This run uses the IHP SG13G2 PDK with a modified .lib file. The gates' delay, capacitance and power values were changed, so the results differ from those of the original IHP SG13G2. The other PDK files (.lef, .gds, wire RC) are unchanged.

--- config.mk ---
export PLATFORM = ihp-sg13g2
export DESIGN_NAME = bus_arbiter
export DESIGN_NICKNAME = d
export VERILOG_FILES = /design/src/rtl/bus_pkg.sv /design/src/rtl/rr_pick.sv /design/src/rtl/bus_arbiter.sv
export SDC_FILE = /design/constraint.sdc
export NUM_CORES = 1
export LEC_CHECK = 0
export ABC_AREA = 1
export BUFFER_PORTS_ARGS = -buffer_cell sg13g2_buf_4
export CORE_AREA = 18 18 81 84
export CTS_BUF_LIST = sg13g2_buf_16
export DETAILED_ROUTE_END_ITERATION = 8
export DIE_AREA = 0 0 99 102
export LIB_FILES = /design/modified/sg13g2_stdcell_typ_1p20V_25C.lib
export PLACE_DENSITY_LB_ADDON = 0.08
export SLEW_MARGIN = 20
export SYNTH_ARGS = -nofsm -noshare
export SYNTH_HDL_FRONTEND = slang
export SYNTH_HIERARCHICAL = 1
export SYNTH_SLANG_ARGS = --single-unit
--- constraint.sdc ---
create_clock -name clk -period 2.9 [get_ports clk]
set_input_delay 0.145 -clock clk [delete_from_list [all_inputs] [get_ports clk]]
set_output_delay 0.145 -clock clk [all_outputs]
set_load 0.02 [all_outputs]
--- src/rtl/bus_pkg.sv ---
// Shared bus types and the arbiter state encoding used by the bus
// arbitration logic beside the CPU.
package bus_pkg;

    localparam int DATA_WIDTH = 8;
    localparam int ADDR_WIDTH = 16;

    typedef logic [DATA_WIDTH-1:0] bus_data_t;
    typedef logic [ADDR_WIDTH-1:0] bus_addr_t;

    typedef enum logic [2:0] {
        IDLE,
        REQ,
        GRANT,
        GAP,
        RETURN
    } arb_state_t;

endpackage

--- src/rtl/rr_pick.sv ---
// Combinational round-robin picker: returns the first pending index
// strictly after the pointer, wrapping around to the lowest index.
module rr_pick
    import bus_pkg::*;
#(
    parameter int NUM_REQ = 2,
    parameter int OWNER_W = (NUM_REQ > 1) ? $clog2(NUM_REQ) : 1
) (
    input  logic [NUM_REQ-1:0] pending,
    input  logic [OWNER_W-1:0] ptr,
    output logic               found,
    output logic [OWNER_W-1:0] index
);

    logic               hi_found;
    logic               lo_found;
    logic [OWNER_W-1:0] hi_index;
    logic [OWNER_W-1:0] lo_index;

    // Scanning downwards leaves the lowest match in each half: above the
    // pointer wins, otherwise the wrap-around candidate is used.
    always_comb begin
        hi_found = 1'b0;
        lo_found = 1'b0;
        hi_index = '0;
        lo_index = '0;
        for (int i = NUM_REQ - 1; i >= 0; i--) begin
            if (pending[i[OWNER_W-1:0]]) begin
                lo_found = 1'b1;
                lo_index = i[OWNER_W-1:0];
                if (i > int'(ptr)) begin
                    hi_found = 1'b1;
                    hi_index = i[OWNER_W-1:0];
                end
            end
        end
        found = hi_found | lo_found;
        index = hi_found ? hi_index : lo_index;
    end

endmodule

--- src/rtl/bus_arbiter.sv ---
// Takes the bus from the CPU via busrq_n/busack_n and hands it to the
// secondary masters one at a time in round-robin order.
module bus_arbiter
    import bus_pkg::*;
#(
    parameter  int NUM_REQ   = 2,
    parameter  int MAX_BURST = 4,
    localparam int OWNER_W   = (NUM_REQ > 1) ? $clog2(NUM_REQ) : 1,
    localparam int BURST_W   = (MAX_BURST > 0) ? $clog2(MAX_BURST + 1) : 1
) (
    input  logic               clk,
    input  logic               reset_n,
    input  logic [NUM_REQ-1:0] req_n,
    input  logic               busack_n,
    output logic               busrq_n,
    output logic [NUM_REQ-1:0] grant_n,
    output logic [OWNER_W-1:0] owner,
    output logic               owner_valid
);

    localparam logic [BURST_W-1:0] BURST_LIMIT = BURST_W'(MAX_BURST);

    arb_state_t         state_q;
    arb_state_t         state_d;
    logic [OWNER_W-1:0] ptr_q;
    logic [OWNER_W-1:0] ptr_d;
    logic [OWNER_W-1:0] owner_d;
    logic [BURST_W-1:0] burst_q;
    logic [BURST_W-1:0] burst_d;
    logic [NUM_REQ-1:0] pending;
    logic [NUM_REQ-1:0] grant_d;
    logic               busrq_d;
    logic               burst_ok;
    logic               pick_found;
    logic [OWNER_W-1:0] pick_index;

    assign pending = ~req_n;

    rr_pick #(
        .NUM_REQ(NUM_REQ),
        .OWNER_W(OWNER_W)
    ) u_pick (
        .pending(pending),
        .ptr    (ptr_q),
        .found  (pick_found),
        .index  (pick_index)
    );

    // Outputs are derived from the next state so they leave a flop directly.
    always_comb begin
        state_d  = state_q;
        ptr_d    = ptr_q;
        owner_d  = owner;
        burst_d  = burst_q;
        burst_ok = (MAX_BURST == 0) || (burst_q < BURST_LIMIT);

        case (state_q)
            IDLE: begin
                if (|pending) state_d = REQ;
            end
            REQ: begin
                if (!busack_n) begin
                    if (pick_found) begin
                        state_d = GRANT;
                        ptr_d   = pick_index;
                        owner_d = pick_index;
                        burst_d = BURST_W'(1);
                    end else begin
                        state_d = RETURN;
                    end
                end
            end
            GRANT: begin
                if (req_n[owner]) state_d = GAP;
            end
            GAP: begin
                if (pick_found && burst_ok) begin
                    state_d = GRANT;
                    ptr_d   = pick_index;
                    owner_d = pick_index;
                    if (MAX_BURST != 0) burst_d = burst_q + BURST_W'(1);
                end else begin
                    state_d = RETURN;
                end
            end
            RETURN: begin
                if (busack_n) state_d = IDLE;
            end
            default: state_d = IDLE;
        endcase

        busrq_d = !(state_d inside {REQ, GRANT, GAP});
        grant_d = '1;
        if (state_d == GRANT) grant_d[owner_d] = 1'b0;
    end

    // The pointer starts on the last index so master 0 wins the first pick.
    always_ff @(posedge clk or negedge reset_n) begin
        if (!reset_n) begin
            state_q     <= IDLE;
            ptr_q       <= OWNER_W'(NUM_REQ - 1);
            burst_q     <= '0;
            owner       <= '0;
            owner_valid <= 1'b0;
            grant_n     <= '1;
            busrq_n     <= 1'b1;
        end else begin
            state_q     <= state_d;
            ptr_q       <= ptr_d;
            burst_q     <= burst_d;
            owner       <= owner_d;
            owner_valid <= (state_d == GRANT);
            grant_n     <= grant_d;
            busrq_n     <= busrq_d;
        end
    end

endmodule

--- ihp-sg13g2_excerpts/config.mk ---
# From ihp-sg13g2/config.mk (excerpt)
# A value set with ?= is a default, which the design's own settings replace.
export DONT_USE_CELLS += \
sg13g2_lgcp_1 \
sg13g2_sighold \
sg13g2_slgcp_1 \
sg13g2_dfrbp_2
export IO_PLACER_V ?= Metal2
export IO_PLACER_H ?= Metal3
export CORE_MARGIN ?= 17.5
export PLACE_DENSITY ?= 0.65
export MIN_ROUTING_LAYER    ?= Metal2
export MAX_ROUTING_LAYER    ?= Metal5
--- ihp-sg13g2_excerpts/tech.lef ---
# From ihp-sg13g2/lef/sg13g2_tech.lef (excerpt)
LAYER Metal2
  TYPE ROUTING ;
  DIRECTION VERTICAL ;
  PITCH 0.48 ;
  WIDTH 0.20 ;
END Metal2
LAYER Metal3
  TYPE ROUTING ;
  DIRECTION HORIZONTAL ;
  PITCH 0.42 ;
  WIDTH 0.20 ;
END Metal3
LAYER Metal4
  TYPE ROUTING ;
  DIRECTION VERTICAL ;
  PITCH 0.48 ;
  WIDTH 0.20 ;
END Metal4
LAYER Metal5
  TYPE ROUTING ;
  DIRECTION HORIZONTAL ;
  PITCH 0.42 ;
  WIDTH 0.20 ;
END Metal5
# From ihp-sg13g2/lef/sg13g2_stdcell.lef (excerpt)
SITE CoreSite
  CLASS CORE ;
  SIZE 0.48 BY 3.78 ;
END CoreSite
--- ihp-sg13g2_excerpts/setRC.tcl ---
# From ihp-sg13g2/setRC.tcl (excerpt)
# kohm/um and pF/um, for estimates until the routed wires are extracted.
set_layer_rc -layer Metal2 -resistance 2.53519E-03 -capacitance 1.69121E-04
set_layer_rc -layer Metal3 -resistance 1.54329E-03 -capacitance 1.82832E-04
set_layer_rc -layer Metal4 -resistance 6.31424E-04 -capacitance 1.66454E-04
set_layer_rc -layer Metal5 -resistance 6.84051E-04 -capacitance 8.57431E-05
set_wire_rc -signal -resistance 2.07259E-03 -capacitance 1.73072E-04
set_wire_rc -clock -resistance 2.48603E-03 -capacitance 1.44812E-04
--- ihp-sg13g2_excerpts/modified/cells.lib ---
/* modified .lib: these are not the original PDK's values */
/* An excerpt, not the whole library; the values are the modified ones that the flow read. Cells:
   for some kinds of gate, the type with the most instances after synthesis of run 1. Some cells of
   the worst setup path after synthesis of run 1 are included. Some of that path's arcs have their
   delay table, with only the index points near the path's slews and loads. Further tables are
   examples, with their first few index points only. Other cells, attributes and tables are omitted.
   */
/* /design/modified/sg13g2_stdcell_typ_1p20V_25C.lib (modified) */
library (sg13g2_stdcell_typ_1p20V_25C) {
  delay_model : table_lookup;
  capacitive_load_unit (1,pf);
  leakage_power_unit : "1pW";
  time_unit : "1ns";
  voltage_unit : "1V";
  nom_voltage : 1.2;
  power_lut_template (POWER_7x7ds1) {
    variable_1 : input_transition_time;
    variable_2 : total_output_net_capacitance;
  }
  lu_table_template (TIMING_DELAY_7x7ds1) {
    variable_1 : input_net_transition;
    variable_2 : total_output_net_capacitance;
  }
  power_lut_template (passive_POWER_7x1ds1) {
    variable_1 : input_transition_time;
  }
  cell (sg13g2_a22oi_1) {
    area : 10.8486;
    cell_leakage_power : 95.8169;
    pin (Y) {
      direction : "output";
      function : "!((A1*A2)+(B1*B2))";
      max_capacitance : 0.3;
      timing () {
        related_pin : "A1";
        timing_sense : negative_unate;
        timing_type : combinational;
        cell_rise (TIMING_DELAY_7x7ds1) {
          index_1 ("0.0186, 0.0966");
          index_2 ("0.001, 0.0234, 0.039");
          values ( \
            "0.0600236, 0.205961, 0.306073", \
            "0.0910511, 0.24293, 0.343456" \
          );
        }
      }
    }
    pin (A1) {
      direction : "input";
      capacitance : 0.00356915;
      rise_capacitance : 0.00354266;
      fall_capacitance : 0.00359565;
    }
    pin (A2) {
      direction : "input";
      capacitance : 0.00356004;
      rise_capacitance : 0.00361912;
      fall_capacitance : 0.00350098;
    }
    pin (B1) {
      direction : "input";
      capacitance : 0.00349355;
      rise_capacitance : 0.00365131;
      fall_capacitance : 0.0033358;
    }
    pin (B2) {
      direction : "input";
      capacitance : 0.0034677;
      rise_capacitance : 0.00354061;
      fall_capacitance : 0.0033948;
    }
  }
  cell (sg13g2_dfrbpq_1) {
    area : 48.9888;
    cell_leakage_power : 260.363;
    pin (Q) {
      direction : "output";
      function : "IQ";
      max_capacitance : 0.3;
      timing () {
        related_pin : "CLK";
        timing_sense : non_unate;
        timing_type : rising_edge;
        cell_fall (TIMING_DELAY_7x7ds1) {
          index_1 ("0.0186, 0.0966");
          index_2 ("0.0234, 0.039, 0.0648");
          values ( \
            "0.271853, 0.31685, 0.391117", \
            "0.320909, 0.366084, 0.440311" \
          );
        }
      }
    }
    pin (CLK) {
      direction : "input";
      capacitance : 0.00310204;
      rise_capacitance : 0.00332567;
      fall_capacitance : 0.00284114;
      internal_power () {
        rise_power (passive_POWER_7x1ds1) {
          index_1 ("0.0186, 0.0966");
          values ( \
            "0.00762229, 0.00735574" \
          );
        }
      }
    }
    pin (D) {
      direction : "input";
      capacitance : 0.00158997;
      rise_capacitance : 0.00157867;
      fall_capacitance : 0.00160129;
    }
    pin (RESET_B) {
      direction : "input";
      capacitance : 0.00569706;
      rise_capacitance : 0.00570818;
      fall_capacitance : 0.00568779;
    }
    ff (IQ,IQN) {
      clear : "RESET_B'";
      clocked_on : "CLK";
      next_state : "D";
    }
  }
  cell (sg13g2_inv_1) {
    area : 5.4432;
    cell_leakage_power : 32.7617;
    pin (Y) {
      direction : "output";
      function : "!(A)";
      max_capacitance : 0.3;
      internal_power () {
        related_pin : "A";
        rise_power (POWER_7x7ds1) {
          index_1 ("0.0186, 0.0966, 0.174");
          index_2 ("0.001, 0.0234");
          values ( \
            "0.0015791, 0.00203063", \
            "0.00157864, 0.00177928", \
            "0.00176946, 0.00172136" \
          );
        }
      }
    }
    pin (A) {
      direction : "input";
      capacitance : 0.00321154;
      rise_capacitance : 0.0032695;
      fall_capacitance : 0.0031536;
    }
  }
  cell (sg13g2_inv_8) {
    area : 18.144;
    pin (Y) {
      direction : "output";
      function : "!(A)";
      max_capacitance : 2.4;
      timing () {
        related_pin : "A";
        timing_sense : negative_unate;
        timing_type : combinational;
        cell_rise (TIMING_DELAY_7x7ds1) {
          index_1 ("0.0966, 0.174");
          index_2 ("0.001, 0.1872");
          values ( \
            "0.0444734, 0.187982", \
            "0.0541729, 0.237781" \
          );
        }
      }
    }
    pin (A) {
      direction : "input";
      capacitance : 0.0251448;
      rise_capacitance : 0.0255944;
      fall_capacitance : 0.0246952;
    }
  }
  cell (sg13g2_nand2_1) {
    area : 7.2576;
    pin (Y) {
      direction : "output";
      function : "!(A*B)";
      max_capacitance : 0.3;
      timing () {
        related_pin : "A";
        timing_sense : negative_unate;
        timing_type : combinational;
        cell_rise (TIMING_DELAY_7x7ds1) {
          index_1 ("0.0186, 0.0966");
          index_2 ("0.001, 0.0234, 0.039");
          values ( \
            "0.0243083, 0.0929405, 0.139203", \
            "0.046765, 0.138579, 0.186491" \
          );
        }
      }
    }
    pin (A) {
      direction : "input";
      capacitance : 0.00346312;
      rise_capacitance : 0.00351317;
      fall_capacitance : 0.00341306;
    }
    pin (B) {
      direction : "input";
      capacitance : 0.00357374;
      rise_capacitance : 0.00371524;
      fall_capacitance : 0.00343224;
    }
  }
  cell (sg13g2_nand3_1) {
    area : 9.072;
    cell_leakage_power : 85.4411;
    pin (Y) {
      direction : "output";
      function : "!(A*B*C)";
      max_capacitance : 0.3;
      internal_power () {
        related_pin : "C";
        rise_power (POWER_7x7ds1) {
          index_1 ("0.0186, 0.0966");
          index_2 ("0.001, 0.0234, 0.039");
          values ( \
            "0.00137374, 0.0013807, 0.00135756", \
            "0.00124973, 0.00131838, 0.00131499" \
          );
        }
      }
    }
    pin (A) {
      direction : "input";
      capacitance : 0.00345572;
      rise_capacitance : 0.00349889;
      fall_capacitance : 0.00341256;
    }
    pin (B) {
      direction : "input";
      capacitance : 0.00361139;
      rise_capacitance : 0.00373789;
      fall_capacitance : 0.00348488;
    }
    pin (C) {
      direction : "input";
      capacitance : 0.003575;
      rise_capacitance : 0.0037203;
      fall_capacitance : 0.00342971;
    }
  }
  cell (sg13g2_nor2_1) {
    area : 7.2576;
    cell_leakage_power : 49.7541;
    pin (Y) {
      direction : "output";
      function : "!(A+B)";
      max_capacitance : 0.3;
      timing () {
        related_pin : "A";
        timing_sense : negative_unate;
        timing_type : combinational;
        cell_fall (TIMING_DELAY_7x7ds1) {
          index_1 ("0.0186, 0.0966");
          index_2 ("0.001, 0.0234");
          values ( \
            "0.0377205, 0.114989", \
            "0.0771551, 0.18487" \
          );
        }
      }
    }
    pin (A) {
      direction : "input";
      capacitance : 0.00456102;
      rise_capacitance : 0.00451827;
      fall_capacitance : 0.00460377;
    }
    pin (B) {
      direction : "input";
      capacitance : 0.00437859;
      rise_capacitance : 0.00448915;
      fall_capacitance : 0.00426801;
    }
  }
  cell (sg13g2_o21ai_1) {
    area : 9.072;
    cell_leakage_power : 98.7792;
    pin (Y) {
      direction : "output";
      function : "!((A1+A2)*B1)";
      max_capacitance : 0.3;
      timing () {
        related_pin : "A1";
        timing_sense : negative_unate;
        timing_type : combinational;
        cell_rise (TIMING_DELAY_7x7ds1) {
          index_1 ("0.0186, 0.0966, 0.174");
          index_2 ("0.001, 0.0234");
          values ( \
            "0.0721888, 0.241517", \
            "0.102976, 0.276515", \
            "0.122995, 0.306466" \
          );
        }
      }
    }
    pin (A1) {
      direction : "input";
      capacitance : 0.00495618;
      rise_capacitance : 0.00509234;
      fall_capacitance : 0.00482001;
    }
    pin (A2) {
      direction : "input";
      capacitance : 0.00491068;
      rise_capacitance : 0.00518548;
      fall_capacitance : 0.00463588;
    }
    pin (B1) {
      direction : "input";
      capacitance : 0.00471816;
      rise_capacitance : 0.00485044;
      fall_capacitance : 0.00458587;
    }
  }
}
The following results are with the modified .lib, not the original.
* Use of the excerpt's cells after synthesis of run 1
** Cells by type
- inv_1 :: count 16, total area 87.1 um2
- dfrbpq_1 :: count 12, total area 587.9 um2
- nand3_1 :: count 8, total area 72.6 um2
- nand2_1 :: count 8, total area 58.1 um2
- o21ai_1 :: count 6, total area 54.4 um2
- nor2_1 :: count 3, total area 21.8 um2
- a22oi_1 :: count 2, total area 21.7 um2
- inv_8 :: count 1, total area 18.1 um2
- other types (10) :: count 18, total area 190.5 um2
- all cells :: count 74, total area 1112.2 um2

* Worst setup path after synthesis of run 1, arc by arc
Ideal clock, no wire load.
** Start of the path
- Path kind :: register to register
- Launch clock arrival :: 0.0000 ns
** Arc by arc
- dfrbpq_1 :: arc CLK->Q, edges rise->fall, slew at the input 0.0000 ns, output load 0.0283 pF, cell delay 0.2742 ns
- inv_8 :: arc A->Y, edges fall->rise, slew at the input 0.1212 ns, output load 0.0179 pF, cell delay 0.0618 ns
- nand3_1 :: arc A->Y, edges rise->fall, slew at the input 0.0501 ns, output load 0.0109 pF, cell delay 0.1245 ns
- inv_2 :: arc A->Y, edges fall->rise, slew at the input 0.1278 ns, output load 0.0152 pF, cell delay 0.1019 ns
- nand2b_2 :: arc B->Y, edges rise->fall, slew at the input 0.0834 ns, output load 0.0253 pF, cell delay 0.1155 ns
- nand2_2 :: arc B->Y, edges fall->rise, slew at the input 0.1010 ns, output load 0.0359 pF, cell delay 0.1231 ns
- nand2_2 :: arc A->Y, edges rise->fall, slew at the input 0.1032 ns, output load 0.0080 pF, cell delay 0.0733 ns
- nand2_1 :: arc A->Y, edges fall->rise, slew at the input 0.0543 ns, output load 0.0045 pF, cell delay 0.0470 ns
- nor2_1 :: arc A->Y, edges rise->fall, slew at the input 0.0436 ns, output load 0.0016 pF, cell delay 0.0527 ns
** At the end point
- Arrival time :: 0.9740 ns
- Required time :: 2.7413 ns
- Slack :: 1.7674 ns

The following results are with the modified .lib, not the original.
==> results of run 1 <==
==> logic make-up (layout without fill, tap and decap cells) <==
group                  count (synthesis)  after routing
AND/OR/NAND/NOR                       32             32
buffers and inverters                 20             33
flip-flops                            12             12
AO/OA/AOI/OAI                         10             10
==> synthesized netlist by cell type (all sizes together) <==
library cell	n
inv	20
nand2	14
dfrbpq	12
nand3	8
o21ai	6
nand2b	4
nor2	4
a21oi	2
a22oi	2
nand3b	1
nand4	1
==> area by class of cell <==
| cell class | instances | area (µm²) |
|---|---|---|
| multi-input cells | 42 | 394 |
| clock buffers | 3 | 136 |
| fillers | 260 | 2620 |
| repair buffers | 10 | 138 |
| inverters | 20 | 131 |
| flip-flops and latches | 12 | 588 |
==> registers in the layout (all words and copies together) (netlist names) <==
| signal | flops |
|---|---|
| owner_valid | 1 |
| ptr_q | 1 |
| burst_q | 3 |
| owner | 1 |
| busrq_n | 1 |
| grant_n | 2 |
| state_q | 3 |
==> power breakdown <==
group	internal (mW)	switching [mW]	total, mW
logic	0.0584	0.129	0.187
registers	0.222	0.0297	0.252
clock network	0.101	0.0544	0.155
total	0.381	0.213	0.594
==> metrics by stage <==
stage	util, %	hold slack [ns]	worst slack [ns]	instance area, µm²
floorplan	-	0.245	1.77	1110
global placement	31.2	0.365	1.48	1250
detailed placement	31.2	0.372	1.54	1250
CTS	34.6	0.191	1.58	1390
global route	34.6	0.200	1.43	1390
finish	34.6	0.194	1.61	1390
==> worst paths after layout <==
| path | end | start | slack [ns] |
|---|---|---|---|
| max in group asynchronous | owner_valid | reset_n | 2.28 |
| worst min-delay path | state_q[2] | busack_n | 0.19 |
| worst max-delay path | grant_n[1] | state_q[2] | 1.61 |
| min in group asynchronous | burst_q[1] | reset_n | 0.25 |
| worst min register to register | burst_q[2] | burst_q[2] | 0.40 |
| worst max register to register | grant_n[1] | state_q[2] | 1.61 |
==> routing by layer <==
metal	share of wire, %	up-vias
Metal4	0.48	0
Metal3	48	2
Metal5	0	-
Metal2	51	230
Metal1	-	265
==> impl_metrics.toml, run 1 <==
[drt]
first_pass_iters = 4
wl_metal4_um = 8
wl_metal3_um = 806
vias = 497
ant_nets = 0
wire_per_inst_um = 19.2
wl_metal2_um = 852
routed_wl_um = 1670
route.detailed.drc = 0
drt_iter0_markers = 55
via_per_inst = 5.71

[floorplan]
taps = 0
core_area_um2 = 4010
dieArea_um2 = 10100
start_util_pct = 27.7
die_x_um = 99
fp.dieH_um = 102
rows = 17
ioPinCount = 10

[setup_path]
cp_top_family = "simple AND/OR/NAND/NOR gates"
critPathMaxFanout = 7
worstPathRequired_ns = 2.91
path_depth = 8
max_stage_delay_ns = 0.30
cp-start-kind = "flop"
worstRegToRegCells = 8
cp.arrival_ns = 1.30
timing.critical_path.mode_cell = "nand2_2"
path_buf_inv = 2
worst-setup-path-type = "reg2reg"
cp-end-kind = "flop"
cpMaxStageDelayCell = "dfrbpq_1"
worstPathCellList = "inv_8 -> nand3_1 -> inv_2 -> nand2b_2 -> nand2_2 -> nand2_2 -> nand2_1 -> nor2_1"

[finish]
instances_no_fill = 87
areaGrowthSynthToFinish_pct = 24.6
layout_common_cells = "16 x inv_1, 12 x dfrbpq_1, 9 x buf_4"
fin_nets = 94
drive_gt1_share_pct = 28.7
insertedDiodeCount = 0
final_common_cell = "inv_1"

[sta]
drv_slew = 0
max_freq_mhz = 773
worstMarginPinSlew_ns = 0.262
rsz0062_at_grt = "false"
setup_viol = 0
relSlewSlack_pct = 89.5
finClkSkew_ns = 0.00126
drv_fanout = 0
period_share_pct = 44.6
tns_ns = 0
hold_viol_final = 0
layout_min_cycle_time_ns = 1.29

[clocking]
post-cts-setup-buffers = 0
clk_pin_slew_ns = 0.03
cts_tree = "built"
cts_root_buffer = "buf_16"
cts_made_buffers = 3
cts.htree.levels = 1
cts_resized = 0
cts_hold_buf = 0
clock-sinks = 12
cts_buffer_depth = 2
clock_latency_ns = 0.17

[place]
placement.io_buffers = 9
dp_cells = 84
hpwl_um = 1320
gp_congestion = 0.452

[grt]
track_usage_pct = 2.76
grt_pass1_wl_um = 2890
first_global_vias = 526
grt_busiest_layer = "Metal2"
grt.metal4_usage_pct = 0
antenna_found_initial = 0
grtUsagemetal2_pct = 6.49
grt_max_degree = 8
grt_overflow = 0
grt_use_metal3_pct = 4.72

[worst_hold_path]
min_path_cells = 2
hold_class = "in2reg"

[yosys]
netlist_area_um2 = 1110
synth_xor_area_share_pct = 0
synth.area.mux_share_pct = 0
synth_cell_types = 18
synth.net_count = 79
syn_inst = 74
ys_warn_count = 4
yosys.area.top_type = "dfrbpq_1"
ys_seq_area_share_pct = 52.9
ys_ff_latch = 12
synth_compound_area_share_pct = 8.97
syn_avg_cell_area_um2 = 15.0
synth_top_area_share_pct = 52.9
synth-simple-area-share_pct = 26.4
synth_comb_area_leader = "simple AND/OR/NAND/NOR gates"
netlist_top_cells_area = "dfrbpq_1 53%, inv_1 7.8%, nand3_1 6.5%"

[power]
p_leak_nw = 156
p_total_uw = 594
ir_drop_v = 0.00252
power_density_nw_per_um2 = 429

[flow_run]
drv_cap = 0

[run_status]
run_status = "finished clean"
No activity file was read; power rests on OpenSTA's default activity.
==> run 2: changes to the inputs <==
- clock period: 2.9 -> 1.2 ns (I/O delays scaled with it)
The following results are with the modified .lib, not the original.
==> run 2 against run 1 <==
  * The run now ends with negative setup slack unresolved
  * Largest power group unchanged
  * Register-to-register slack got worse by 1.6 ns
  * Sequential share of layout area fell by 3.6 points
  * Via count grew 5.2%
  * Non-clock buffer count rose by 17
  * First-iteration DRC count is 51% lower
  * Clock power grew 150%
  * Largest cell class unchanged
  * Die area stayed put
==> impl_metrics.toml, run 2 (synthesized netlist as in run 1, its figures left out) <==
[drt]
drt_iter0_markers = 27
ant_nets = 0
routed_wl_um = 1870
via_per_inst = 5.03
route.detailed.drc = 0
wire_per_inst_um = 18.0
vias = 523
first_pass_iters = 4

[setup_path]
rrSetupSlack_ns = -0.006
cp.arrival_ns = 1.21
worst-setup-path-type = "reg2reg"
r2r_end = "grant_n[1]"
rr_startpoint = "state_q[2]"
max_stage_delay_ns = 0.27
timing.critical_path.mode_cell = "nand3_1"
cp_top_family = "simple AND/OR/NAND/NOR gates"
cpMaxStageDelayCell = "dfrbpq_2"
worstPathRequired_ns = 1.20
cp-end-kind = "flop"
cp-start-kind = "flop"
critPathMaxFanout = 5
worstRegToRegCells = 7
path_buf_inv = 2
worstPathCellList = "inv_8 -> nand3_1 -> inv_2 -> nand2b_2 -> nand3_1 -> nand2_2 -> nor2_2"

[sta]
layout_min_cycle_time_ns = 1.21
drv_fanout = 0
setup_slack_ns = -0.00628
drv_slew = 0
period_share_pct = 101
relSlewSlack_pct = 91.7
finClkSkew_ns = 0.00150
setup_viol = 1
max_freq_mhz = 829
tns_ns = -0.00628
worstMarginPinSlew_ns = 0.209
rsz0062_at_grt = "true"
hold_viol_final = 0

[worst_hold_path]
min_path_cells = 2
hold_class = "in2reg"
min_delay_worst_endpoint = "state_q[2]"
hp-start = "busack_n"

[power]
p_leak_nw = 147
p_total_mw = 1.53
power_density_nw_per_um2 = 1000
ir_drop_v = 0.00570

[finish]
fin_nets = 111
fillerInstances = 263
drive_gt1_share_pct = 29.8
areaGrowthSynthToFinish_pct = 37.2
final_common_cell = "buf_1"
multi_input_area_um2 = 405
regArea_um2 = 591
fin_area_um2 = 1530
instances_no_fill = 104
layout_common_cells = "18 x buf_1, 15 x inv_1, 10 x dfrbpq_1"
top_regs = "burst_q (3), state_q (3), grant_n (2)"
insertedDiodeCount = 0

[grt]
track_usage_pct = 3.02
grt_pass1_wl_um = 3150
grt_max_degree = 9
antenna_found_initial = 0
grt_overflow = 0
first_global_vias = 557

[floorplan]
die_x_um = 99
start_util_pct = 27.7
ioPinCount = 10
fp.dieH_um = 102
rows = 17
dieArea_um2 = 10100
taps = 0
core_area_um2 = 4010

[run_status]
run_status = "finished, violations left"
violations = "negative setup slack"

[place]
dp_cells = 98
gp_congestion = 0.453
placement.io_buffers = 9
hpwl_um = 1470
place_area_um2 = 1350

[clocking]
cts.htree.levels = 1
cts_tree = "built"
clock_latency_ns = 0.17
clk_pin_slew_ns = 0.03
cts_made_buffers = 3
clock-sinks = 12
cts_buffer_depth = 2
cts_root_buffer = "buf_16"

[flow_run]
drv_cap = 0
[run 2: report_power, final]
part / internal (mW) / switching, mW
clock network: 0.244 / 0.136
registers: 0.540 / 0.0672
logic: 0.177 / 0.362
[run 2: worst max-delay path by stage]
stage,endpoint,from,slack [ns],depth (start not counted)
2_1_floorplan,grant_n[1],state_q[2],0.07,8
3_3_place_gp,grant_n[1],state_q[2],-0.01,7
3_5_place_dp,grant_n[1],state_q[2],0.01,8
4_1_cts,grant_n[1],state_q[1],0.002,8
5_1_grt,grant_n[1],state_q[2],-0.12,7
6_report,grant_n[1],state_q[2],-0.006,7
[run 2: timing repair]
item,in CTS,in global routing
hold endpoints to repair,0,0
pin swaps,1,6
resized for setup,1,5
setup buffers,1,2
setup endpoints to repair,2,9
hold buffers,0,0
[run 2: routing by layer]
layer   vias up  wire, µm  track usage (%)
Metal1      302         -                -
Metal3        4       826             5.05
Metal4        0        13                0
Metal5        -         0                0
Metal2      217      1030             7.24
[run 2: final cells by class]
cell class	count	area share, %
flip-flops and latches	12	38.8
inverters	20	8.68
repair buffers	27	17.1
multi-input cells	42	26.5
clock buffers	3	8.92
[run 2: metrics by stage]
step                hold WS [ns]  util, %  setup slack [ns]
floorplan                  0.160        -            0.0674
global placement           0.275     33.7           -0.0141
detailed placement         0.280     33.7           0.00984
CTS                       0.0927     37.3           0.00233
global route               0.103     38.1            -0.124
finish                     0.105     38.1          -0.00628
[run 2: worst reg2reg max path: cells and delay by family (launching register included)]
kind          cells  stage delay, ns
buf+inv           2            0.15
simple gates      5            0.61
flops             1            0.27
==> run 3: changes to the inputs <==
- CELL_PAD_IN_SITES_DETAIL_PLACEMENT: default -> 1
- CELL_PAD_IN_SITES_GLOBAL_PLACEMENT: default -> 1
The following results are with the modified .lib, not the original.
==> run 3 against run 2 <==
  * The run now ends clean
  * Setup slack better by 0.015 ns
  * Critical path type unchanged
  * Register-to-register slack hardly changed
  * Maximum frequency is 1.2% higher
  * Total power is 2.1% higher
==> impl_metrics.toml, run 3 (synthesized netlist as in run 1, its figures left out) <==
[setup_path]
rr_startpoint = "state_q[2]"
r2r_end = "ptr_q"
cpMaxStageDelayCell = "dfrbpq_2"
max_stage_delay_ns = 0.27
cp_top_family = "simple AND/OR/NAND/NOR gates"
cp-start-kind = "flop"
cp-end-kind = "flop"
rrSetupSlack_ns = 0.008
worstPathCellList = "inv_8 -> nand3_1 -> inv_2 -> nand2b_2 -> nand2_2 -> buf_1 -> o21ai_1"
worst-setup-path-type = "reg2reg"
critPathMaxFanout = 7
worstRegToRegCells = 7
cp.arrival_ns = 1.20
path_buf_inv = 3
worstPathRequired_ns = 1.20

[grt]
grt_pass1_wl_um = 3540
track_usage_pct = 3.23
antenna_found_initial = 0
first_global_vias = 597
grt_max_degree = 9
grt_overflow = 0

[worst_hold_path]
hold_class = "in2reg"
min_delay_worst_endpoint = "state_q[2]"
min_path_cells = 2
hp-start = "busack_n"

[finish]
drive_gt1_share_pct = 31.1
fin_util_pct = 38.6
areaGrowthSynthToFinish_pct = 39.2
layout_common_cells = "20 x buf_1, 15 x inv_1, 9 x dfrbpq_1, 9 x buf_4, 8 x nand3_1"
fin_nets = 113
fillerInstances = 296
fin_area_um2 = 1550
top_regs = "burst_q (3), state_q (3), grant_n (2)"
instances_no_fill = 106
insertedDiodeCount = 0
final_common_cell = "buf_1"

[drt]
routed_wl_um = 2140
route.detailed.drc = 0
wire_per_inst_um = 20.2
first_pass_iters = 2
ant_nets = 0
via_per_inst = 5.16
vias = 547
drt_iter0_markers = 22

[clocking]
cts_root_buffer = "buf_16"
cts_made_buffers = 3
cts_buffer_depth = 2
cts_tree = "built"
clock-sinks = 12
clock_latency_ns = 0.17
clk_pin_slew_ns = 0.03
cts.htree.levels = 1

[sta]
worstMarginPinSlew_ns = 0.187
tns_ns = 0
whs_ns = 0.105
drv_slew = 0
max_freq_mhz = 839
period_share_pct = 99.3
layout_min_cycle_time_ns = 1.19
drv_fanout = 0
finClkSkew_ns = 0.00100
hold_viol_final = 0
setup_viol = 0
relSlewSlack_pct = 92.5
rsz0062_at_grt = "true"
setup_slack_ns = 0.00847

[floorplan]
ioPinCount = 10
die_x_um = 99
taps = 0
dieArea_um2 = 10100
rows = 17
core_area_um2 = 4010
fp.dieH_um = 102
start_util_pct = 27.7

[place]
dp_slack_ns = -0.0510
gp_congestion = 0.451
hpwl_um = 1660
place_area_um2 = 1340
dp_cells = 97
placement.io_buffers = 9

[power]
p_sw_share_pct = 37.9
switchingPower_uw = 591
power_density_nw_per_um2 = 1010
internal-power_uw = 968
p_total_mw = 1.56
ir_drop_v = 0.00829
power_frac_comb_pct = 35.7
seq_power_share_pct = 39.6
pwr-share-clk_pct = 24.7
p_leak_nw = 136

[run_status]
run_status = "finished clean"

[flow_run]
drv_cap = 0
[run 3: timing repair]
item | in CTS | in global routing
gates cloned | 0 | 0
gates resized for setup | 3 | 5
endpoints found under the setup margin | 1 | 7
hold buffers | 0 | 0
pin swaps | 2 | 4
setup buffers | 3 | 3
[run 3: cell type report]
| class | count | area, µm² | area share, % |
|---|---|---|---|
| clock buffers | 3 | 136 | 8.79 |
| inverters | 20 | 132 | 8.56 |
| repair buffers | 29 | 276 | 17.8 |
| multi-input cells | 42 | 410 | 26.5 |
| flip-flops and latches | 12 | 593 | 38.3 |
[run 3: per-layer routing]
metal,wire [µm],GRT usage [%],vias up
Metal4,6,0,0
Metal1,-,-,305
Metal3,900,4.79,2
Metal5,0,0,-
Metal2,1240,8.51,240
[run 3: how the worst max path moves through the flow]
stage,cells past startpoint,end,startpoint,slack (ns)
2_1_floorplan,8,grant_n[1],state_q[2],0.07
3_3_place_gp,10,grant_n[1],req_n[1],-0.07
3_5_place_dp,10,grant_n[1],req_n[1],-0.05
4_1_cts,7,grant_n[1],state_q[1],0.008
5_1_grt,7,ptr_q,state_q[2],-0.08
6_report,7,ptr_q,state_q[2],0.008
[run 3: power by group through the flow]
stage | sequential, mW | clock [mW] | combinational (mW)
CTS | 0.619 | 0.391 | 0.523
finish | 0.617 | 0.386 | 0.556
detailed placement | 0.618 | 0 | 0.508
global route | 0.631 | 0.406 | 0.639
floorplan | 0.609 | 0 | 0.326
global placement | 0.612 | 0 | 0.507
